This design was run with modified .lib files in place of the original ASAP7 PDK's. Gate delays, capacitances and power were changed (see the excerpt below), so these are not the results of the original ASAP7. The PDK's .lef, .gds and wire RC files are unchanged.

**src/rtl/ddr_burst_arbiter.sv**
```systemverilog
// ddr_burst_arbiter
// Arbitrates three burst requesters (data-read, data-store, ISA-read) onto a
// single DDR controller command port. dr and isa bursts use the read channel,
// st bursts use the write channel. One burst is in flight at a time and each
// grant walks IDLE -> BUSY -> DONE -> IDLE.
// Optional feature: define ARB_ROUND_ROBIN_EN for round-robin arbitration
// (dr -> st -> isa -> dr); otherwise fixed priority dr > st > isa.
module ddr_burst_arbiter #(
  parameter int DDR_ADDR_WIDTH = 28,
  parameter int LEN_WIDTH      = 10,
  parameter int TIMEOUT_CYCLES = 1023
) (
  input  logic                      mem_clk,
  input  logic                      rst,
  input  logic                      dr_req,
  input  logic                      st_req,
  input  logic                      isa_req,
  input  logic [DDR_ADDR_WIDTH-1:0] dr_addr,
  input  logic [DDR_ADDR_WIDTH-1:0] st_addr,
  input  logic [DDR_ADDR_WIDTH-1:0] isa_addr,
  input  logic [LEN_WIDTH-1:0]      dr_len,
  input  logic [LEN_WIDTH-1:0]      st_len,
  input  logic [LEN_WIDTH-1:0]      isa_len,
  output logic                      dr_done,
  output logic                      st_done,
  output logic                      isa_done,
  output logic [1:0]                owner,
  output logic                      busy,
  output logic                      rd_burst_req,
  output logic                      wr_burst_req,
  output logic [DDR_ADDR_WIDTH-1:0] rd_burst_addr,
  output logic [DDR_ADDR_WIDTH-1:0] wr_burst_addr,
  output logic [LEN_WIDTH-1:0]      rd_burst_len,
  output logic [LEN_WIDTH-1:0]      wr_burst_len,
  input  logic                      rd_burst_finish,
  input  logic                      wr_burst_finish,
  output logic                      timeout_err
);

  localparam int CNT_W = (TIMEOUT_CYCLES < 2) ? 1 : $clog2(TIMEOUT_CYCLES + 1);

  localparam logic [1:0] OWN_NONE = 2'd0;
  localparam logic [1:0] OWN_DR   = 2'd1;
  localparam logic [1:0] OWN_ST   = 2'd2;
  localparam logic [1:0] OWN_ISA  = 2'd3;

  typedef enum logic [1:0] {
    IDLE = 2'd0,
    BUSY = 2'd1,
    DONE = 2'd2
  } state_t;

  state_t              r_state;
  logic [CNT_W-1:0]    r_cnt;
`ifdef ARB_ROUND_ROBIN_EN
  logic [1:0]          r_last;
`endif

  logic [1:0]                w_winner;
  logic [DDR_ADDR_WIDTH-1:0] w_winAddr;
  logic [LEN_WIDTH-1:0]      w_winLen;
  logic [LEN_WIDTH-1:0]      w_curLen;
  logic                      w_finish;
  logic                      w_lenZero;
  logic                      w_timeout;
  logic                      w_endBurst;

  // Pick the requester to grant next from the current request levels
  always_comb begin
    w_winner = OWN_NONE;
`ifdef ARB_ROUND_ROBIN_EN
    case (r_last)
      OWN_DR: begin
        if (st_req)       w_winner = OWN_ST;
        else if (isa_req) w_winner = OWN_ISA;
        else if (dr_req)  w_winner = OWN_DR;
      end
      OWN_ST: begin
        if (isa_req)      w_winner = OWN_ISA;
        else if (dr_req)  w_winner = OWN_DR;
        else if (st_req)  w_winner = OWN_ST;
      end
      default: begin
        if (dr_req)       w_winner = OWN_DR;
        else if (st_req)  w_winner = OWN_ST;
        else if (isa_req) w_winner = OWN_ISA;
      end
    endcase
`else
    if (dr_req)       w_winner = OWN_DR;
    else if (st_req)  w_winner = OWN_ST;
    else if (isa_req) w_winner = OWN_ISA;
`endif
  end

  // Route the winner's address/length and derive the end-of-burst conditions
  always_comb begin
    w_winAddr = dr_addr;
    w_winLen  = dr_len;
    case (w_winner)
      OWN_ST: begin
        w_winAddr = st_addr;
        w_winLen  = st_len;
      end
      OWN_ISA: begin
        w_winAddr = isa_addr;
        w_winLen  = isa_len;
      end
      default: begin
        w_winAddr = dr_addr;
        w_winLen  = dr_len;
      end
    endcase
    w_curLen   = (owner == OWN_ST) ? wr_burst_len    : rd_burst_len;
    w_finish   = (owner == OWN_ST) ? wr_burst_finish : rd_burst_finish;
    w_lenZero  = (w_curLen == '0);
    w_timeout  = (r_cnt == CNT_W'(TIMEOUT_CYCLES));
    w_endBurst = w_lenZero | w_finish | w_timeout;
  end

  // Arbitration FSM; every output is a register updated here
  always_ff @(posedge mem_clk or posedge rst) begin
    if (rst) begin
      r_state       <= IDLE;
      r_cnt         <= '0;
`ifdef ARB_ROUND_ROBIN_EN
      r_last        <= OWN_ISA;
`endif
      owner         <= OWN_NONE;
      busy          <= 1'b0;
      dr_done       <= 1'b0;
      st_done       <= 1'b0;
      isa_done      <= 1'b0;
      rd_burst_req  <= 1'b0;
      wr_burst_req  <= 1'b0;
      rd_burst_addr <= '0;
      wr_burst_addr <= '0;
      rd_burst_len  <= '0;
      wr_burst_len  <= '0;
      timeout_err   <= 1'b0;
    end else begin
      dr_done  <= 1'b0;
      st_done  <= 1'b0;
      isa_done <= 1'b0;
      case (r_state)
        IDLE: begin
          if (w_winner != OWN_NONE) begin
            owner   <= w_winner;
            busy    <= 1'b1;
            r_cnt   <= '0;
            r_state <= BUSY;
`ifdef ARB_ROUND_ROBIN_EN
            r_last  <= w_winner;
`endif
            if (w_winner == OWN_ST) begin
              wr_burst_addr <= w_winAddr;
              wr_burst_len  <= w_winLen;
            end else begin
              rd_burst_addr <= w_winAddr;
              rd_burst_len  <= w_winLen;
            end
          end
        end
        BUSY: begin
          if (w_endBurst) begin
            rd_burst_req <= 1'b0;
            wr_burst_req <= 1'b0;
            dr_done      <= (owner == OWN_DR);
            st_done      <= (owner == OWN_ST);
            isa_done     <= (owner == OWN_ISA);
            r_state      <= DONE;
            if (!w_lenZero && !w_finish && w_timeout) begin
              timeout_err <= 1'b1;
            end
          end else begin
            r_cnt        <= r_cnt + CNT_W'(1);
            rd_burst_req <= (owner != OWN_ST);
            wr_burst_req <= (owner == OWN_ST);
          end
        end
        DONE: begin
          owner   <= OWN_NONE;
          busy    <= 1'b0;
          r_cnt   <= '0;
          r_state <= IDLE;
        end
        default: begin
          r_state <= IDLE;
        end
      endcase
    end
  end

endmodule

```
**config.mk**
```make
export PLATFORM = asap7
export DESIGN_NAME = ddr_burst_arbiter
export DESIGN_NICKNAME = d
export VERILOG_FILES = /design/src/rtl/ddr_burst_arbiter.sv
export SDC_FILE = /design/constraint.sdc
export NUM_CORES = 1
export LEC_CHECK = 0
export BUFFER_PORTS_ARGS = -buffer_cell BUFx2_ASAP7_75t_R
export CAP_MARGIN = 20
export CORE_MARGIN = 0.5
export CORE_UTILIZATION = 57
export CORNER = WC
export CTS_CLUSTER_SIZE = 20
export DETAILED_ROUTE_END_ITERATION = 6
export PLACE_DENSITY_LB_ADDON = 0.1
export RECOVER_POWER = 50
export SLEW_MARGIN = 10
export SYNTH_ARGS = -nofsm -noshare
export SYNTH_HDL_FRONTEND = slang
export SYNTH_SLANG_ARGS = --single-unit
export WC_NLDM_LIB_FILES = /design/modified/asap7sc7p5t_AO_RVT_SS_nldm_211120.lib /design/modified/asap7sc7p5t_INVBUF_RVT_SS_nldm_220122.lib /design/modified/asap7sc7p5t_OA_RVT_SS_nldm_211120.lib /design/modified/asap7sc7p5t_SIMPLE_RVT_SS_nldm_211120.lib /design/modified/asap7sc7p5t_SEQ_RVT_SS_nldm_220123.lib
```
**constraint.sdc**
```tcl
# times in ps, capacitances in fF
create_clock -name mem_clk -period 2340 [get_ports mem_clk]
set_clock_uncertainty 20 [all_clocks]
set_input_delay 117 -clock mem_clk [delete_from_list [all_inputs] [get_ports mem_clk]]
set_output_delay 117 -clock mem_clk [all_outputs]
set_load 1 [all_outputs]
```
**asap7_excerpts/config.mk**
```make
# From asap7/config.mk (excerpt)
# A value set with ?= is a default, which the design's own settings replace.
export DONT_USE_CELLS          = *x1p*_ASAP7* *xp*_ASAP7*
export DONT_USE_CELLS          += SDF* ICG*
export IO_PLACER_H             ?= M4
export IO_PLACER_V             ?= M5
export MIN_ROUTING_LAYER       ?= M2
export MIN_CLK_ROUTING_LAYER   ?= M4
export MAX_ROUTING_LAYER       ?= M7
```
**asap7_excerpts/tech.lef**
```lef
# From asap7/lef/asap7_tech_1x_201209.lef (excerpt)
LAYER M2
  TYPE ROUTING ;
  DIRECTION HORIZONTAL ;
  WIDTH 0.018 ;
  PITCH 0.045 0.036 ;
END M2
LAYER M3
  TYPE ROUTING ;
  DIRECTION VERTICAL ;
  PITCH 0.036 ;
  WIDTH 0.018 ;
END M3
LAYER M4
  TYPE ROUTING ;
  DIRECTION HORIZONTAL ;
  PITCH 0.048 ;
  WIDTH 0.024 ;
END M4
LAYER M5
  TYPE ROUTING ;
  DIRECTION VERTICAL ;
  PITCH 0.048 ;
  WIDTH 0.024 ;
END M5
LAYER M6
  TYPE ROUTING ;
  DIRECTION HORIZONTAL ;
  PITCH 0.064 ;
  WIDTH 0.032 ;
END M6
LAYER M7
  TYPE ROUTING ;
  DIRECTION VERTICAL ;
  PITCH 0.064 ;
  WIDTH 0.032 ;
  TYPE ROUTING ;
  DIRECTION VERTICAL ;
END M7
# From asap7/lef/asap7sc7p5t_28_R_1x_220121a.lef (excerpt)
SITE asap7sc7p5t
  CLASS CORE ;
  SIZE 0.054 BY 0.270 ;
END asap7sc7p5t
```
**asap7_excerpts/setRC.tcl**
```tcl
# From asap7/setRC.tcl (excerpt)
# Resistance in kohm and capacitance in fF, per um of wire. Final timing uses extracted values instead.
set_layer_rc -layer M2 -resistance 4.62311E-02 -capacitance 1.84542E-01
set_layer_rc -layer M3 -resistance 3.63251E-02 -capacitance 1.53955E-01
set_layer_rc -layer M4 -resistance 2.03083E-02 -capacitance 1.89434E-01
set_layer_rc -layer M5 -resistance 1.93005E-02 -capacitance 1.71593E-01
set_layer_rc -layer M6 -resistance 1.18619E-02 -capacitance 1.76146E-01
set_layer_rc -layer M7 -resistance 1.25311E-02 -capacitance 1.47030E-01
set_wire_rc -signal -resistance 3.23151E-02 -capacitance 1.73323E-01
set_wire_rc -clock -resistance 5.13971E-02 -capacitance 1.44549E-01
```
**asap7_excerpts/modified/cells.lib**
```liberty
/* modified .lib: these are not the original PDK's values */
/* Excerpt of the modified library that the flow read. It holds, for a selection of cell families,
   the type with the most instances after synthesis of the first run. It also covers part of the
   worst setup path after layout of the first run. Delay tables are given for some arcs of that
   path, cut to the rows and columns near its slews and loads. Where several tables fit an arc's
   edges, the slowest sets its delay; tables that set no delay on this path are left out. Further
   tables are examples, with their first few index points only. Units and nominal conditions, the
   same in each file, are given once. Everything else is left out. */
/* /design/modified/asap7sc7p5t_AO_RVT_SS_nldm_211120.lib (modified) */
library (asap7sc7p5t_AO_RVT_SS_nldm_211120) {
  delay_model : table_lookup;
  capacitive_load_unit (1,ff);
  leakage_power_unit : "1pW";
  time_unit : "1ps";
  voltage_unit : "1V";
  input_threshold_pct_fall : 50;
  input_threshold_pct_rise : 50;
  nom_voltage : 0.63;
  output_threshold_pct_fall : 50;
  output_threshold_pct_rise : 50;
  slew_lower_threshold_pct_fall : 10;
  slew_lower_threshold_pct_rise : 10;
  slew_upper_threshold_pct_fall : 90;
  slew_upper_threshold_pct_rise : 90;
  lu_table_template (delay_template_7x7_x1) {
    variable_1 : input_net_transition;
    variable_2 : total_output_net_capacitance;
  }
  power_lut_template (power_template_7x7_x1) {
    variable_1 : input_transition_time;
    variable_2 : total_output_net_capacitance;
  }
  cell (AO21x1_ASAP7_75t_R) {
    area : 0.08748;
    leakage_power () {
      value : 1946.6;
    }
    pin (Y) {
      direction : output;
      function : "(A1 * A2) + (B)";
      timing () {
        related_pin : "A2";
        timing_sense : positive_unate;
        timing_type : combinational;
        cell_rise (delay_template_7x7_x1) {
          index_1 ("20, 40");
          index_2 ("0.72, 1.44");
          values ( \
            "41.2065, 48.5494", \
            "49.0688, 56.4797" \
          );
        }
      }
      internal_power () {
        related_pin : "B";
        when : "(!A1 * !A2)";
        rise_power (power_template_7x7_x1) {
          index_1 ("5, 10, 20");
          index_2 ("0.72, 1.44");
          values ( \
            "0.0957782, 0.0989202", \
            "0.0930038, 0.0962674", \
            "0.0879028, 0.0907904" \
          );
        }
      }
    }
    pin (A1) {
      direction : input;
      capacitance : 0.540231;
    }
    pin (A2) {
      direction : input;
      capacitance : 0.554665;
    }
    pin (B) {
      direction : input;
      capacitance : 0.555598;
    }
  }
}
/* /design/modified/asap7sc7p5t_INVBUF_RVT_SS_nldm_220122.lib (modified) */
library (asap7sc7p5t_INVBUF_RVT_SS_nldm_211120) {
  lu_table_template (delay_template_7x7_x1) {
    variable_1 : input_net_transition;
    variable_2 : total_output_net_capacitance;
  }
  cell (BUFx2_ASAP7_75t_R) {
    area : 0.0729;
    leakage_power () {
      value : 1603.02;
    }
    pin (Y) {
      direction : output;
      function : "A";
      timing () {
        related_pin : "A";
        timing_sense : positive_unate;
        timing_type : combinational;
        cell_rise (delay_template_7x7_x1) {
          index_1 ("5, 10, 20, 40, 80, 160, 320");
          index_2 ("1.44, 2.88, 5.76, 11.52, 23.04");
          values ( \
            "24.163, 29.4078, 38.9717, 57.4669, 94.0661", \
            "26.0412, 31.3093, 40.7749, 59.351, 95.8706", \
            "29.598, 34.8187, 44.3915, 62.8947, 99.5257", \
            "36.335, 41.5759, 51.1577, 69.5778, 106.218", \
            "46.4246, 51.8131, 61.5204, 80.0704, 116.59", \
            "60.3215, 66.0397, 75.8208, 94.4826, 130.995", \
            "79.0413, 85.5059, 95.8723, 114.288, 150.831" \
          );
        }
      }
    }
    pin (A) {
      direction : input;
      capacitance : 0.622995;
    }
  }
  cell (INVx1_ASAP7_75t_R) {
    area : 0.04374;
    leakage_power () {
      value : 933.449;
    }
    pin (Y) {
      direction : output;
      function : "!A";
      timing () {
        related_pin : "A";
        timing_sense : negative_unate;
        timing_type : combinational;
        cell_fall (delay_template_7x7_x1) {
          index_1 ("20, 40, 80");
          index_2 ("11.52, 23.04");
          values ( \
            "79.9048, 147.048", \
            "89.0902, 156.092", \
            "108.124, 174.549" \
          );
        }
      }
    }
    pin (A) {
      direction : input;
      capacitance : 0.549828;
    }
  }
}
/* /design/modified/asap7sc7p5t_OA_RVT_SS_nldm_211120.lib (modified) */
library (asap7sc7p5t_OA_RVT_SS_nldm_211120) {
  lu_table_template (delay_template_7x7_x1) {
    variable_1 : input_net_transition;
    variable_2 : total_output_net_capacitance;
  }
  power_lut_template (power_template_7x7_x1) {
    variable_1 : input_transition_time;
    variable_2 : total_output_net_capacitance;
  }
  cell (OA21x2_ASAP7_75t_R) {
    area : 0.10206;
    pin (Y) {
      direction : output;
      function : "(A1 * B) + (A2 * B)";
      timing () {
        related_pin : "A2";
        timing_sense : positive_unate;
        timing_type : combinational;
        cell_rise (delay_template_7x7_x1) {
          index_1 ("20, 40");
          index_2 ("1.44, 2.88");
          values ( \
            "34.4244, 40.1702", \
            "40.7443, 46.4653" \
          );
        }
      }
    }
    pin (A1) {
      direction : input;
      capacitance : 0.682297;
    }
    pin (A2) {
      direction : input;
      capacitance : 0.722089;
    }
    pin (B) {
      direction : input;
      capacitance : 0.707039;
    }
  }
  cell (OA22x2_ASAP7_75t_R) {
    area : 0.1458;
    leakage_power () {
      value : 3015.91;
    }
    pin (Y) {
      direction : output;
      function : "(A1 * B1) + (A1 * B2) + (A2 * B1) + (A2 * B2)";
      timing () {
        related_pin : "B2";
        timing_sense : positive_unate;
        timing_type : combinational;
        when : "(A1 * !A2 * !B1)";
        cell_rise (delay_template_7x7_x1) {
          index_1 ("160, 320");
          index_2 ("1.44, 2.88");
          values ( \
            "60.5253, 66.7739", \
            "77.0995, 83.9016" \
          );
        }
      }
      internal_power () {
        related_pin : "B2";
        when : "(!A1 * A2 * !B1)";
        rise_power (power_template_7x7_x1) {
          index_1 ("5, 10");
          index_2 ("1.44, 2.88");
          values ( \
            "0.159976, 0.166883", \
            "0.157925, 0.164552" \
          );
        }
      }
    }
    pin (A1) {
      direction : input;
      capacitance : 0.672327;
    }
    pin (A2) {
      direction : input;
      capacitance : 0.723066;
    }
    pin (B1) {
      direction : input;
      capacitance : 0.612797;
    }
    pin (B2) {
      direction : input;
      capacitance : 0.682742;
    }
  }
}
/* /design/modified/asap7sc7p5t_SIMPLE_RVT_SS_nldm_211120.lib (modified) */
library (asap7sc7p5t_SIMPLE_RVT_SS_nldm_211120) {
  lu_table_template (delay_template_7x7_x1) {
    variable_1 : input_net_transition;
    variable_2 : total_output_net_capacitance;
  }
  cell (AND4x1_ASAP7_75t_R) {
    area : 0.10206;
    leakage_power () {
      value : 2559.29;
    }
    pin (Y) {
      direction : output;
      function : "(A * B * C * D)";
      timing () {
        related_pin : "A";
        timing_sense : positive_unate;
        timing_type : combinational;
        cell_rise (delay_template_7x7_x1) {
          index_1 ("5, 10, 20");
          index_2 ("0.72, 1.44");
          values ( \
            "53.2885, 62.1482", \
            "54.7008, 63.529", \
            "57.8926, 66.7285" \
          );
        }
      }
    }
    pin (A) {
      direction : input;
      capacitance : 0.525408;
    }
    pin (B) {
      direction : input;
      capacitance : 0.485394;
    }
    pin (C) {
      direction : input;
      capacitance : 0.481944;
    }
    pin (D) {
      direction : input;
      capacitance : 0.500157;
    }
  }
  cell (NAND2x1_ASAP7_75t_R) {
    area : 0.08748;
    leakage_power () {
      value : 866.915;
    }
    pin (Y) {
      direction : output;
      function : "(!A) + (!B)";
      timing () {
        related_pin : "B";
        timing_sense : negative_unate;
        timing_type : combinational;
        cell_rise (delay_template_7x7_x1) {
          index_1 ("40, 80, 160, 320");
          index_2 ("5.76, 11.52, 23.04");
          values ( \
            "61.8763, 101.231, 180.115", \
            "77.8792, 117.207, 195.533", \
            "106.127, 150.185, 228.237", \
            "144.224, 205.479, 294.619" \
          );
        }
      }
    }
    pin (A) {
      direction : input;
      capacitance : 1.10063;
    }
    pin (B) {
      direction : input;
      capacitance : 1.10009;
    }
  }
  cell (NOR2x1_ASAP7_75t_R) {
    area : 0.08748;
    leakage_power () {
      value : 1366.06;
    }
    pin (Y) {
      direction : output;
      function : "(!A * !B)";
      timing () {
        related_pin : "A";
        timing_sense : negative_unate;
        timing_type : combinational;
        cell_rise (delay_template_7x7_x1) {
          index_1 ("5, 10");
          index_2 ("0.72, 1.44, 2.88");
          values ( \
            "21.7537, 29.0079, 43.3579", \
            "24.2998, 31.6078, 46.0167" \
          );
        }
      }
    }
    pin (A) {
      direction : input;
      capacitance : 1.03423;
    }
    pin (B) {
      direction : input;
      capacitance : 1.05122;
    }
  }
  cell (OR2x2_ASAP7_75t_R) {
    area : 0.08748;
    leakage_power () {
      value : 2756.04;
    }
    pin (Y) {
      direction : output;
      function : "(A) + (B)";
      timing () {
        related_pin : "A";
        timing_sense : positive_unate;
        timing_type : combinational;
        cell_rise (delay_template_7x7_x1) {
          index_1 ("5, 10");
          index_2 ("1.44, 2.88");
          values ( \
            "29.6853, 35.7235", \
            "31.8282, 37.8607" \
          );
        }
      }
    }
    pin (A) {
      direction : input;
      capacitance : 0.591292;
    }
    pin (B) {
      direction : input;
      capacitance : 0.608526;
    }
  }
  cell (TIEHIx1_ASAP7_75t_R) {
    area : 0.04374;
    leakage_power () {
      value : 1.18495;
    }
    pin (H) {
      direction : output;
      function : "1";
    }
  }
  cell (XNOR2x2_ASAP7_75t_R) {
    area : 0.16038;
    leakage_power () {
      value : 3083.16;
    }
    pin (Y) {
      direction : output;
      function : "(A * B) + (!A * !B)";
      timing () {
        related_pin : "A";
        timing_sense : positive_unate;
        timing_type : combinational;
        when : "B";
        cell_rise (delay_template_7x7_x1) {
          index_1 ("5, 10");
          index_2 ("1.44, 2.88, 5.76");
          values ( \
            "48.0166, 56.8781, 72.1892", \
            "50.0093, 58.8739, 74.1865" \
          );
        }
      }
    }
    pin (A) {
      direction : input;
      capacitance : 1.03752;
    }
    pin (B) {
      direction : input;
      capacitance : 0.98761;
    }
  }
}
/* /design/modified/asap7sc7p5t_SEQ_RVT_SS_nldm_220123.lib (modified) */
library (asap7sc7p5t_SEQ_RVT_SS_nldm_220123) {
  lu_table_template (delay_template_7x7) {
    variable_1 : input_net_transition;
    variable_2 : total_output_net_capacitance;
  }
  power_lut_template (passive_power_template_7x1) {
    variable_1 : input_transition_time;
  }
  cell (DFFASRHQNx1_ASAP7_75t_R) {
    area : 0.37908;
    leakage_power () {
      value : 3884.26;
    }
    pin (QN) {
      direction : output;
      function : "IQN";
      timing () {
        related_pin : "CLK";
        timing_sense : non_unate;
        timing_type : rising_edge;
        cell_rise (delay_template_7x7) {
          index_1 ("5, 10, 20");
          index_2 ("0.72, 1.44");
          values ( \
            "127.445, 141.186", \
            "130.558, 144.324", \
            "136.842, 150.621" \
          );
        }
      }
    }
    pin (CLK) {
      direction : input;
      capacitance : 0.538138;
      internal_power () {
        when : "(!D * !RESETN * !SETN * !QN)";
        rise_power (passive_power_template_7x1) {
          index_1 ("5, 10");
          values ( \
            "0.212268, 0.210696" \
          );
        }
      }
    }
    pin (D) {
      direction : input;
      capacitance : 0.654486;
    }
    pin (RESETN) {
      direction : input;
      capacitance : 0.872991;
    }
    pin (SETN) {
      direction : input;
      capacitance : 1.27275;
    }
    ff (IQN,IQNN) {
      clear : "!SETN";
      clocked_on : "CLK";
      next_state : "!D";
      preset : "!RESETN";
    }
  }
}
```
The following results are with the modified .lib, not the original.
### Yosys cells after proc, flatten, opt, wreduce, memory -nomap -nowiden

Index checks and enable logic that the tools add are counted.

* bits in registers: 97
* bits of input ports: 121
* word-level logic and storage cells: 70

* $add $sub $neg: 1
* eq/ne operators: 12
* muxes and demuxes: 25
* bitwise gates (word level): 3
* reductions and logical operators: 15

Operator list (number)
* $pmux 28 s2: 1
* $mux 10: 3
* $pmux 10 s3: 1
* $pmux 10 s2: 1
* $mux 2: 6
* $reduce_and 3->1: 4
* $add 10x1->10 const B: 1
* $eq 10x10->1 const B: 1
* $eq 2x2->1 const B: 5
* $logic_not 10->1: 1
* $mux 1: 10
* $ne 2x2->1 const B: 4
* $pmux 2 s2: 2
* $eq 2x1->1 const B: 2
* $reduce_and 2->1: 2
* $reduce_bool 2->1: 2
* $reduce_bool 3->1: 1
* $logic_and 1x1->1: 2
* $logic_not 1->1: 2
* $logic_not 2->1: 1
* $or 1x1->1: 2
* $pmux 1 s2: 1
* $not 1->1: 1

### Depth between registers and ports, before layout

Gate-level depths: netlist of the first run.

* depth in word-level cells: 7
* depth in mapped cells: 8

### Worst setup path after synthesis of the first run

No wires, ideal clock.

* kind: register to register
* start point: reg r_cnt[0]
* end point: reg r_cnt[1]
* setup time: 67.4 ps
* arrival time: 622.1 ps
* setup slack: 1630.5 ps
* stages on the path, launching flop included: 6
* buffers on the path: 0
* clock period less this slack: 709.5 ps
* path through: DFFASRHQNx1 OR5x2 OR5x1 OA21x2 AOI21x1 AO32x1

* cells in the longest elaborated chain, start to end: 4
* elaborated cells between the ends (all ways): 7

Ends and longest elaborated chain
* start, declared: line 54 `logic [CNT_W-1:0] r_cnt;`
* start signal, assigned: line 176 `r_cnt <= r_cnt + CNT_W'(1);`
* branches (longest 4 deep; another with $add 10x1->10)

Several ways; the timed one is not identified. The select of a mux whose other input is x is not followed.
A chain may end at the register's enable or synchronous reset.

### Worst setup path in the final report of the first run

* start point: in dr_req
* end point: reg wr_burst_addr[26]

* cells in the longest elaborated chain, start to end: 3
* elaborated cells between the ends (all ways): 6

Ends and longest elaborated chain
* start, declared: line 15 `input logic dr_req,`
* $mux 2 *: line 90 `if (dr_req) w_winner = OWN_DR;`
* $eq 2x2->1, or another cell as far along: line 100 `case (w_winner)`
* $pmux 28 s2 or $reduce_and 3->1 (tied branches)
* end signal, assigned: line 156 `wr_burst_addr <= w_winAddr;`
* end, declared: line 32 `output logic [DDR_ADDR_WIDTH-1:0] wr_burst_addr,`

Every way passes the cells marked *; elsewhere a longest branch is shown, timed or not.

### Use of the excerpt's cells after synthesis of the first run

Cells by type
* INVx1: number 98, area of all instances 4.287 um^2
* DFFASRHQNx1: number 97, area of all instances 36.771 um^2
* AO21x1: number 83, area of all instances 7.261 um^2
* NOR2x1: number 77, area of all instances 6.736 um^2
* OA22x2: number 76, area of all instances 11.081 um^2
* OA21x2: number 41, area of all instances 4.184 um^2
* BUFx2: number 39, area of all instances 2.843 um^2
* AND4x1: number 6, area of all instances 0.612 um^2
* NAND2x1: number 6, area of all instances 0.525 um^2
* XNOR2x2: number 4, area of all instances 0.642 um^2
* OR2x2: number 3, area of all instances 0.262 um^2
* TIEHIx1: number 1, area of all instances 0.044 um^2
* other types (17): number 43, area of all instances 4.899 um^2
* all cells: number 574, area of all instances 80.146 um^2

### Worst setup path after layout of the first run, arc by arc

Extracted parasitics: loads include the wires, and delays are computed at the effective capacitance, not at the whole load.

* kind: input to register
* arrival at the input port: 117.0 ps

Arc by arc
* BUFx2: arc A->Y, edges rise->rise, wire delay to the input 0.1 ps, input slew 0.2 ps, load 2.57 fF, cell delay 26.3 ps, output arrival 143.4 ps
* INVx1: arc A->Y, edges rise->fall, wire delay to the input 0.3 ps, input slew 24.5 ps, load 14.12 fF, cell delay 96.1 ps, output arrival 239.8 ps
* BUFx2: arc A->Y, edges fall->fall, wire delay to the input 1.1 ps, input slew 185.7 ps, load 25.09 fF, cell delay 127.5 ps, output arrival 368.4 ps
* NAND2x1: arc B->Y, edges fall->rise, wire delay to the input 2.8 ps, input slew 142.1 ps, load 14.09 fF, cell delay 159.3 ps, output arrival 530.5 ps
* BUFx2: arc A->Y, edges rise->rise, wire delay to the input 0.4 ps, input slew 243.4 ps, load 21.52 fF, cell delay 133.7 ps, output arrival 664.6 ps
* OA22x2: arc B2->Y, edges rise->rise, wire delay to the input 6.6 ps, input slew 169.5 ps, load 0.78 fF, cell delay 58.6 ps, output arrival 729.8 ps
* OA21x2: arc A2->Y, edges rise->rise, wire delay to the input 0.1 ps, input slew 20.6 ps, load 1.35 fF, cell delay 34.2 ps, output arrival 764.1 ps
* AO21x1: arc A2->Y, edges rise->rise, wire delay to the input 0.1 ps, input slew 24.3 ps, load 0.97 fF, cell delay 45.4 ps, output arrival 809.6 ps

* arrival time: 809.7 ps
* required time: 2365.1 ps
* setup slack: 1555.4 ps

The following results are with the modified .lib, not the original.
==> summary.txt, run 1 <==
Timing
  • Period Utilization, post-route: 33.53%
  • Setup TNS: 0 ps
  • Fin crit period: about 800 ps
  • Setup violators final: 0
  • Final Hold Fails: 0
  • Actual slew at the worst max-slew pin: 942.2 ps
  • Fmax: 1275 MHz
  • Hold Slack: 69.93 ps
  • Slew margin rel.: -194.4%
  • Max Transition Viols Final: 100
  • RSZ-0062 raised after global routing: false

Status
  • Status: complete, but fails checks
  • Failing checks: max-capacitance violations, max-slew violations

Synth
  • Post-synth cell types: 29
  • Synth top area cells: DFFASRHQNx1 46%, OA22x2 14%, AO21x1 9.1%
  • Async set-reset flop share out of synthesis: 100.0%
  • Sequential area share after synthesis: 45.88%
  • Avg Cell Area, Syn: between 0.1 and 0.15 sq um
  • Most frequent cells after synthesis: 98 x INVx1, 97 x DFFASRHQNx1, 83 x AO21x1
  • Mapped Cells: around 570
  • Most repeated cell in the gate-level netlist after synthesis: INVx1
  • Synth area leader: DFFASRHQNx1
  • Synth Flop Type: DFFASRHQNx1
  • Yosys Warn Count: 1
  • Flops & latches, synth: 97
  • Share of the synthesized area in the top cell type: between 40% and 50%
  • Post-Syn Area: around 80 sq um

Job
  • Max-Cap Viols: 1

Clock network
  • Hold-fix buffers at CTS: 0
  • Post_cts resized: 0
  • Clk sink count: slightly below 100
  • CTS max path bufs: 2
  • Setup bufs post-CTS: 0
  • H-tree depth: 3
  • Root buf cell: BUFx4
  • TritonCTS clock tree: done
  • Num CTS Buffers: 9
  • Worst-path clk slew: 44 ps
  • Clock latency on the worst-skew pair: 99 ps

Detailed routing
  • Post-route ant nets: 0
  • Total wire length: approximately 1800 microns
  • Vias/cell: 6.887
  • Via count: 6,536
  • Pre-antenna DRT Iters: 4
  • Drt wl/cell: 1.902 microns
  • Iteration-0 DRC Markers: 216
  • DRC: 0

Setup path
  • Slowest Stage Delay on Critical Path: 159 ps
  • CP Class: in -> reg
  • Crit. End Element: flip-flop
  • Slowest-stage cell, CP: NAND2x1
  • CP required: 2365 ps
  • Startpoint Class: input port
  • Worst path most repeated cell: BUFx2
  • Crit-path cells: BUFx2 -> INVx1 -> BUFx2 -> NAND2x1 -> BUFx2 -> OA22x2 -> OA21x2 -> AO21x1
  • Worst Path Arrival: a little over 800 ps
  • CP max FO: 28

Floorplanning
  • Die Y: 12.86 microns
  • Area of the core: 136.7 sq um
  • Die X: between 10 and 15 microns
  • # rows: 43
  • Initial Util: 58.64%
  • Die footprint: 165.3 sq um
  • Num ports: 206

Place
  • Post-DP HPWL: 1307 microns
  • Gpl congestion: 0.5844
  • Number of I/O port buffers: around 210

Min path
  • Hold Crit Class: in -> reg

Global route
  • Pin count of the biggest net entering global routing: 77
  • Total global routing overflow: 0
  • Vias in the first global route: 6,151
  • First-pass GRT wire length: 2826 microns
  • GRT Overall Usage: 13.26%

Pwr
  • Pwr per Cell Area: 2010 nW/um^2
  • Peak VDD IR: 860.3 uV
  • Leakage power: 0.9608 uW

Finish
  • Antenna diodes: 0
  • Fillers: 743
  • Area delta synth->final: 26.69%
  • Final core occ: 74.29%
  • Fin nets: 979
  • Ratio of cells with drive above 1 in the final layout: between 40% and 50%
[cells by family after synthesis]
| logic type | Yosys count | share of synthesized area, % |
|---|---|---|
| buffers and inverters | 139 | 9.041 |
| XOR/XNOR | 5 | 1.001 |
| AND/OR/NAND/NOR | 111 | 12.44 |
| AO/OA/AOI/OAI | 221 | 31.58 |
| other | 1 | 0.05458 |
| flip-flops | 97 | 45.88 |
[critical path, delay by kind of cell]
kind	cells	cell delay (ps)
AOI/OAI and AO/OA	3	138
buffers and inverters	4	384
and+or+nand+nor	1	159
[sequential cells by signal, indices dropped and copies added (netlist names), 2 cells and up]
signal         cells
wr_burst_len      10
rd_burst_addr     28
owner              2
rd_burst_len      10
wr_burst_addr     28
r_cnt             10
r_state            2
[where the power goes]
group / switching [uW] / internal (uW) / total, uW / leakage, uW
registers: 15.4 / 61.3 / 76.9 / 0.216
clock network: 14.0 / 8.49 / 22.5 / 0.0196
logic: 43.8 / 60.3 / 105 / 0.725
[through the flow]
step	power (uW)	setup slack (ps)	std cells	cell area, sq um
after CTS	202.2	1568	947	101.1
after floorplan	146.1	1482	670	84.35
after global placement	178.9	1524	931	99.74
after detailed placement	180.2	1506	931	99.74
final	204.1	1555	949	101.5
after global routing	211.0	1532	949	101.5
[worst paths after layout]
kind	slack, ps	startpoint	endpoint	cells after the start
max reg2reg	1566	r_cnt[0]	r_cnt[1]	5
min in group asynchronous	189	rst	wr_burst_addr[23]	2
max	1555	dr_req	wr_burst_addr[26]	8
max in group asynchronous	1584	rst	wr_burst_addr[12]	3
min reg2reg	116	timeout_err	timeout_err	1
min	70	dr_req	busy	3
[cell type report]
cell class	count	area [sq um]	area share (%)
Clock buffer	9	0.9185	0.9047
Clock inverter	7	0.4228	0.4164
Inverter	100	4.403	4.337
Multi-Input combinational cell	337	36.09	35.54
Sequential cell	97	36.77	36.21
Tap cell	86	2.508	2.470
Tie cell	97	4.243	4.179
Timing Repair Buffer	216	16.18	15.94
[placed cells by master, fill, tap and decap left out, types with 2 or more instances in the layout]
cell type    Yosys  routed
OA21x2          41      41
NOR2x1          77      77
AOI21x1          2       2
OR2x2            3       3
OR3x1            3       3
AOI211x1         2       2
OA22x2          76      76
AND3x2           3       3
BUFx2           39     212
AO21x1          83      83
TIEHIx1          1      97
INVx1           98     101
DFFASRHQNx1     97      97
INVx3            0       2
AND2x2           4       4
XNOR2x2          4       4
AND3x1           5       5
OAI21x1          5       5
INVx2            2       3
BUFx12f          0       2
AO22x2           2       2
AND4x1           6       6
NAND2x1          6       6
BUFx4            0       9
AO32x1           7       7
AND4x2           2       2
[routing by layer]
metal / wire length, microns / vias to the layer above / global-route usage [%]
M1: - / 2407 / -
M2: 599 / 3456 / 29.96
M3: 885 / 553 / 26.73
M4: 241 / 120 / 4.433
M5: 79 / 0 / 4.121
M6: 0 / 0 / 0
M7: 0 / - / 0
Note: power is estimated with default switching activity, not from simulation.
==> run 2: changes to the inputs <==
ABC_AREA = 1   (was unset)
CORE_UTILIZATION = 53   (was 57)
clock period = 820 ps   (was 2340 ps; I/O delays follow)
The following results are with the modified .lib, not the original.
==> run 2 against run 1 <==
- the run ends with max-slew violations unresolved
- count of clock-buffer cells in the layout unchanged
- sequential share of layout area decreased by 3.0 points
- non-clock buffer count increased by 96
- cell area increased by 9.1%
- clock power increased to 2.9 times the previous value
- utilization decreased by 0.58 points
- power increased to 3.0 times the previous value
- register-to-register slack got worse by 1500 ps
- worst hold slack got worse by 67 ps
- flip-flop and latch count unchanged
- sequential power increased to 2.7 times the previous value
- routed wire length decreased by 1.2%
- critical path type is now reg -> reg
- largest power group unchanged
==> summary.txt, run 2 <==
Status
  • Status: complete, but fails checks
  • Failing checks: max-slew violations

Place
  • Dpl ws: 113.5 ps
  • Number of I/O port buffers: 205
  • DP Cell Count: 994
  • Gpl congestion: 0.5652
  • Post-DP HPWL: ~1300 microns
  • Dpl cell area: around 100 sq um

Clock network
  • Setup bufs post-CTS: 0
  • Worst-path clk slew: ~48 ps
  • CTS max path bufs: 2
  • Root buf cell: BUFx4
  • TritonCTS clock tree: done
  • Hold-fix buffers at CTS: 96
  • Clk sink count: 97
  • Clock latency on the worst-skew pair: 100 ps
  • H-tree depth: 3
  • Num CTS Buffers: 9

Timing
  • Setup violators final: 0
  • Setup WS post-layout: between 90 and 100 ps
  • Fmax: 1387 MHz
  • Setup TNS: 0 ps
  • Period Utilization, post-route: between 80% and 90%
  • Final Hold Fails: 0
  • RSZ-0062 raised after global routing: false
  • Actual slew at the worst max-slew pin: roughly 400 ps
  • Fin crit period: between 700 and 800 ps
  • Max Transition Viols Final: just under 100
  • Slew margin rel.: -24.58%

Global route
  • Vias in the first global route: between 6,000 and 7,000
  • GRT Overall Usage: 12.48%
  • Pin count of the biggest net entering global routing: 76
  • First-pass GRT wire length: 2922 microns
  • Total global routing overflow: 0

Synth
  • Share of the synthesized area in the top cell type: 44.81%
  • Synth Flop Type: DFFASRHQNx1
  • Synth area leader: DFFASRHQNx1
  • Avg Cell Area, Syn: roughly 0.13 sq um
  • Synth top area cells: DFFASRHQNx1 45%, OA21x2 13%, NAND2x1 12%
  • Flops & latches, synth: 97
  • Yosys Warn Count: 1
  • Post-synth cell types: 30
  • Sequential area share after synthesis: 44.81%
  • Most frequent cells after synthesis: 154 x INVx1, 114 x NAND2x1, 106 x OA21x2
  • Mapped Cells: 623
  • Post-Syn Area: around 80 sq um
  • Async set-reset flop share out of synthesis: 100.0%
  • Most repeated cell in the gate-level netlist after synthesis: INVx1

Floorplanning
  • Die Y: 13.44 microns
  • Num ports: 206
  • Initial Util: about 55%
  • Area of the core: ~150 sq um
  • Die footprint: between 150 and 200 sq um
  • Die X: 13.44 microns
  • # rows: 45

Pwr
  • Peak VDD IR: 1996 uV
  • Pwr per Cell Area: 5523 nW/um^2
  • Leakage power: 1.021 uW

Detailed routing
  • M3 wire len: 893 microns
  • Pre-antenna DRT Iters: 3
  • Post-route ant nets: 0
  • DRC: 0
  • Vias/cell: 6.114
  • Iteration-0 DRC Markers: 117
  • M4 WL: 211 microns
  • Drt wl/cell: 1.612 microns
  • Routed M2 length: between 500 and 600 microns
  • Total wire length: 1783 microns
  • Via count: 6,762

Finish
  • Post-route insts no fill: 1,106
  • Antenna diodes: 0
  • Final core occ: 73.71%
  • Design area: 110.8 sq um
  • Largest registers: rd_burst_addr x28, wr_burst_addr x28
  • Most frequent cells in the layout: 307 x BUFx2, 154 x INVx1, 114 x NAND2x1
  • Ratio of cells with drive above 1 in the final layout: 45.28%
  • Area delta synth->final: 34.97%
  • Commonest non-fill, non-tap cell in the layout: BUFx2
  • Fin nets: 1,133
  • Fillers: 816

Setup path
  • Startpoint Class: flip-flop
  • Worst Path Arrival: between 700 and 800 ps
  • CP max FO: 20
  • Crit. End Element: flip-flop
  • Worst r2r src: r_cnt[3]
  • CP required: approximately 840 ps
  • CP Class: reg -> reg
  • Crit path from: r_cnt[3]

Job
  • Max-Cap Viols: 0

Min path
  • Hold Crit Class: in -> reg
  • Worst hold start: dr_addr[9]
run 2: per-layer routing:
metal  GRT usage (%)  up-vias  part of all wire, %
M6                 0        0                    0
M2             26.09     3554                   33
M5             4.588        2                  5.2
M7                 0        -                    0
M3             25.79      477                   50
M1                 -     2602                    -
M4             4.733      127                   12
run 2: logic make-up after synthesis:
kind of cell / count (synthesis) / share of synthesized area [%]
flops: 97 / 44.81
other cells: 1 / 0.05330
simple gates: 158 / 18.99
buf+inv: 193 / 12.01
compound gates: 174 / 24.13
run 2: per-stage QoR:
step	hold WS, ps	total power, uW
after detailed placement	65.34	538.0
after global placement	62.95	533.9
after CTS	0.4485	612.5
after floorplan	63.17	445.2
after global routing	0.2305	633.2
final	2.466	611.7
run 2: cell type report:
type	instances	area [sq um]	area share, %
sequential	97	36.77	33.20
multi-input combinational	332	35.39	31.95
timing repair buffer	312	23.05	20.81
inverter	163	7.363	6.648
tie	97	4.243	3.831
tap	90	2.624	2.370
clock buffer	9	0.9185	0.8294
clock inverter	6	0.3937	0.3554
run 2: power by group:
group | total (uW) | internal, uW | switching (uW)
sequential | 207 | 182 | 25.0
clock | 64.9 | 24.1 | 40.7
combinational | 340 | 176 | 163
total | 612 | 382 | 229
run 2: critical path: stages (launching register included):
cell and delay [ps]:
DFFASRHQNx1 219, NOR2x1 82, NAND2x1 50, NOR2x2 42, NAND3x1 46, OAI21x1 37
OAI21x1 28, BUFx5 81, NAND2x2 29, OAI21x1 17
run 2: path summary, 6_finish.rpt:
path	endpoint	slack [ps]	depth (start not counted)
setup / recovery	r_cnt[0]	99	9
hold / removal	wr_burst_addr[9]	2	6
setup reg to reg	r_cnt[0]	99	9
hold reg to reg	timeout_err	117	1
max in group asynchronous	wr_burst_addr[6]	552	6
min in group asynchronous	rd_burst_addr[5]	100	6
==> run 3: changes to the inputs <==
clock period = 710 ps   (was 820 ps; I/O delays follow)
The following results are with the modified .lib, not the original.
==> run 3 against run 2 <==
- the flow still finishes with violations (max-slew violations)
- maximum frequency rose by 6.9%
- combinational power rose by 24%
- cell count rose by 9.6%
- sequential share of layout area fell by 2.3 points
- critical endpoint is now r_cnt[5]
- count of clock-buffer cells in the layout did not move
- sequential power rose by 14%
- global-route usage rose by 1.6 points
- clock power rose by 17%
- power rose by 20%
- largest cell class unchanged
- utilization rose by 5.5 points
- worst setup slack got worse by 63 ps
==> summary.txt, run 3 (synthesized netlist as in run 2, its figures left out) <==
Floorplanning
  • Die Y: approximately 13 microns
  • Area of the core: 150.2 sq um
  • Num ports: 206
  • # rows: 45
  • Initial Util: 54.61%
  • Die X: around 13 microns
  • Die footprint: between 150 and 200 sq um

Timing
  • Period Utilization, post-route: 94.93%
  • Fin crit period: 674.0 ps
  • Setup TNS: 0 ps
  • Max Transition Viols Final: 68
  • RSZ-0062 raised after global routing: false
  • Setup violators final: 0
  • Fmax: 1484 MHz
  • Slew margin rel.: -67.93%
  • Final Hold Fails: 0
  • Actual slew at the worst max-slew pin: 537.4 ps

Setup path
  • Cells on worst reg2reg path: 11
  • CP required: 739 ps
  • Crit-path cells: INVx4 -> NAND2x2 -> INVx3 -> NOR2x2 -> OAI21x1 -> NAND2x2 -> OAI21x1 -> OAI21x1 -> BUFx6f -> NAND2x2 -> OAI21x1
  • Worst flop-to-flop path endpoint: r_cnt[5]
  • CP max FO: 20
  • Crit. End Element: flip-flop
  • Crit path from: owner[1]
  • Slowest-stage cell, CP: DFFASRHQNx1
  • CP Class: reg -> reg
  • WP buf/inv: 3
  • Worst r2r src: owner[1]
  • Slowest Stage Delay on Critical Path: 208 ps
  • Worst path most repeated cell: OAI21x1
  • Family with the most delay on the worst path: flip-flops
  • Startpoint Class: flip-flop
  • Worst Path Arrival: 703 ps
  • R2r setup slk: about 36 ps

Global route
  • Pin count of the biggest net entering global routing: 76
  • First-pass GRT wire length: 3246 microns
  • GRT Overall Usage: 14.06%
  • Total global routing overflow: 0
  • Vias in the first global route: about 7,400

Clock network
  • Num CTS Buffers: 9
  • Hold-fix buffers at CTS: 185
  • Worst-path clk slew: 46 ps
  • Setup bufs post-CTS: 0
  • H-tree depth: 3
  • Clk sink count: 97
  • Root buf cell: BUFx4
  • CTS max path bufs: 2
  • Clock latency on the worst-skew pair: 101 ps
  • TritonCTS clock tree: done

Pwr
  • Leakage power: 1.130 uW
  • Power Total: 734.7 uW
  • Peak VDD IR: about 2500 uV
  • Pwr per Cell Area: between 6000 and 7000 nW/um^2

Detailed routing
  • Pre-antenna DRT Iters: 4
  • Total wire length: between 2000 and 2500 microns
  • Vias/cell: 5.998
  • Via count: 7,270
  • Iteration-0 DRC Markers: ~110
  • DRC: 0
  • Post-route ant nets: 0
  • Drt wl/cell: 1.675 microns

Finish
  • Fillers: 728
  • Ratio of cells with drive above 1 in the final layout: between 50% and 60%
  • Most frequent cells in the layout: 412 x BUFx2, 155 x INVx1, 114 x NAND2x1
  • Area delta synth->final: 45.04%
  • Commonest non-fill, non-tap cell in the layout: BUFx2
  • Fin nets: 1,239
  • Antenna diodes: 0
  • Largest registers: rd_burst_addr x28, wr_burst_addr x28

Min path
  • Hold Crit Class: in -> reg
  • Worst hold start: dr_addr[1]
  • Hold path depth: 6
  • Min-Delay Endpoint: wr_burst_addr[1]

Place
  • Number of I/O port buffers: 205
  • Gpl congestion: 0.5620
  • Post-DP HPWL: about 1300 microns

Job
  • Max-Cap Viols: 0

Status
  • Status: complete, but fails checks
  • Failing checks: max-slew violations
[run 3: cell types whose count changed in the layout (fill, tap and decap cells not counted), sizes merged]
cell | before | now
INV | 169 | 168
BUF | 321 | 427
CKINVDC | 0 | 1
[run 3: how the worst max path moves through the flow]
stage                           to  depth (start not counted)
after floorplan           r_cnt[9]                          9
after global placement    r_cnt[8]                         11
after detailed placement  r_cnt[7]                         11
after CTS                 r_cnt[7]                         11
after global routing      r_cnt[7]                         11
final                     r_cnt[5]                         11
[run 3: cell type report]
| cell class | count | area (sq um) | share of cell area, % |
|---|---|---|---|
| flip-flops and latches | 97 | 36.77 | 30.90 |
| clock inverters | 6 | 0.5978 | 0.5023 |
| tie cells | 97 | 4.243 | 3.565 |
| inverters | 163 | 7.363 | 6.186 |
| well taps | 90 | 2.624 | 2.205 |
| multi-input cells | 332 | 35.39 | 29.73 |
| repair buffers | 418 | 31.11 | 26.14 |
| clock buffers | 9 | 0.9185 | 0.7718 |
[run 3: routing by layer]
| metal | vias to the layer above | wire, microns | global-route usage, % |
|---|---|---|---|
| M1 | 2815 | - | - |
| M2 | 3778 | 599 | 27.30 |
| M3 | 539 | 1092 | 31.73 |
| M4 | 136 | 243 | 4.489 |
| M5 | 2 | 94 | 4.680 |
| M6 | 0 | 0 | 0 |
| M7 | - | 0 | 0 |
[run 3: power breakdown]
part	leakage [uW]	switching, uW	internal (uW)	total [uW]
clock network	0.0193	47.7	27.9	75.7
logic	0.877	198	223	422
registers	0.233	27.3	210	237
total	1.13	273	460	735
[run 3: worst register-to-register path: stages, from the launching register on]
cell	delay, ps
DFFASRHQNx1	208
INVx4	46
NAND2x2	38
INVx3	36
NOR2x2	35
OAI21x1	31
NAND2x2	27
OAI21x1	31
OAI21x1	32
BUFx6f	69
NAND2x2	32
OAI21x1	18
[run 3: through the flow]
stage	setup slack, ps	hold slack (ps)	cells	util [%]	area [sq um]
finish	35.99	2.317	1212	79.21	119.0
global route	14.17	0.2122	1212	79.21	119.0
CTS	33.31	0.001665	1201	78.81	118.4
detailed placement	42.62	57.57	1001	68.75	103.3
global placement	63.62	56.62	1001	68.75	103.3
floorplan	65.60	57.67	719	-	86.27
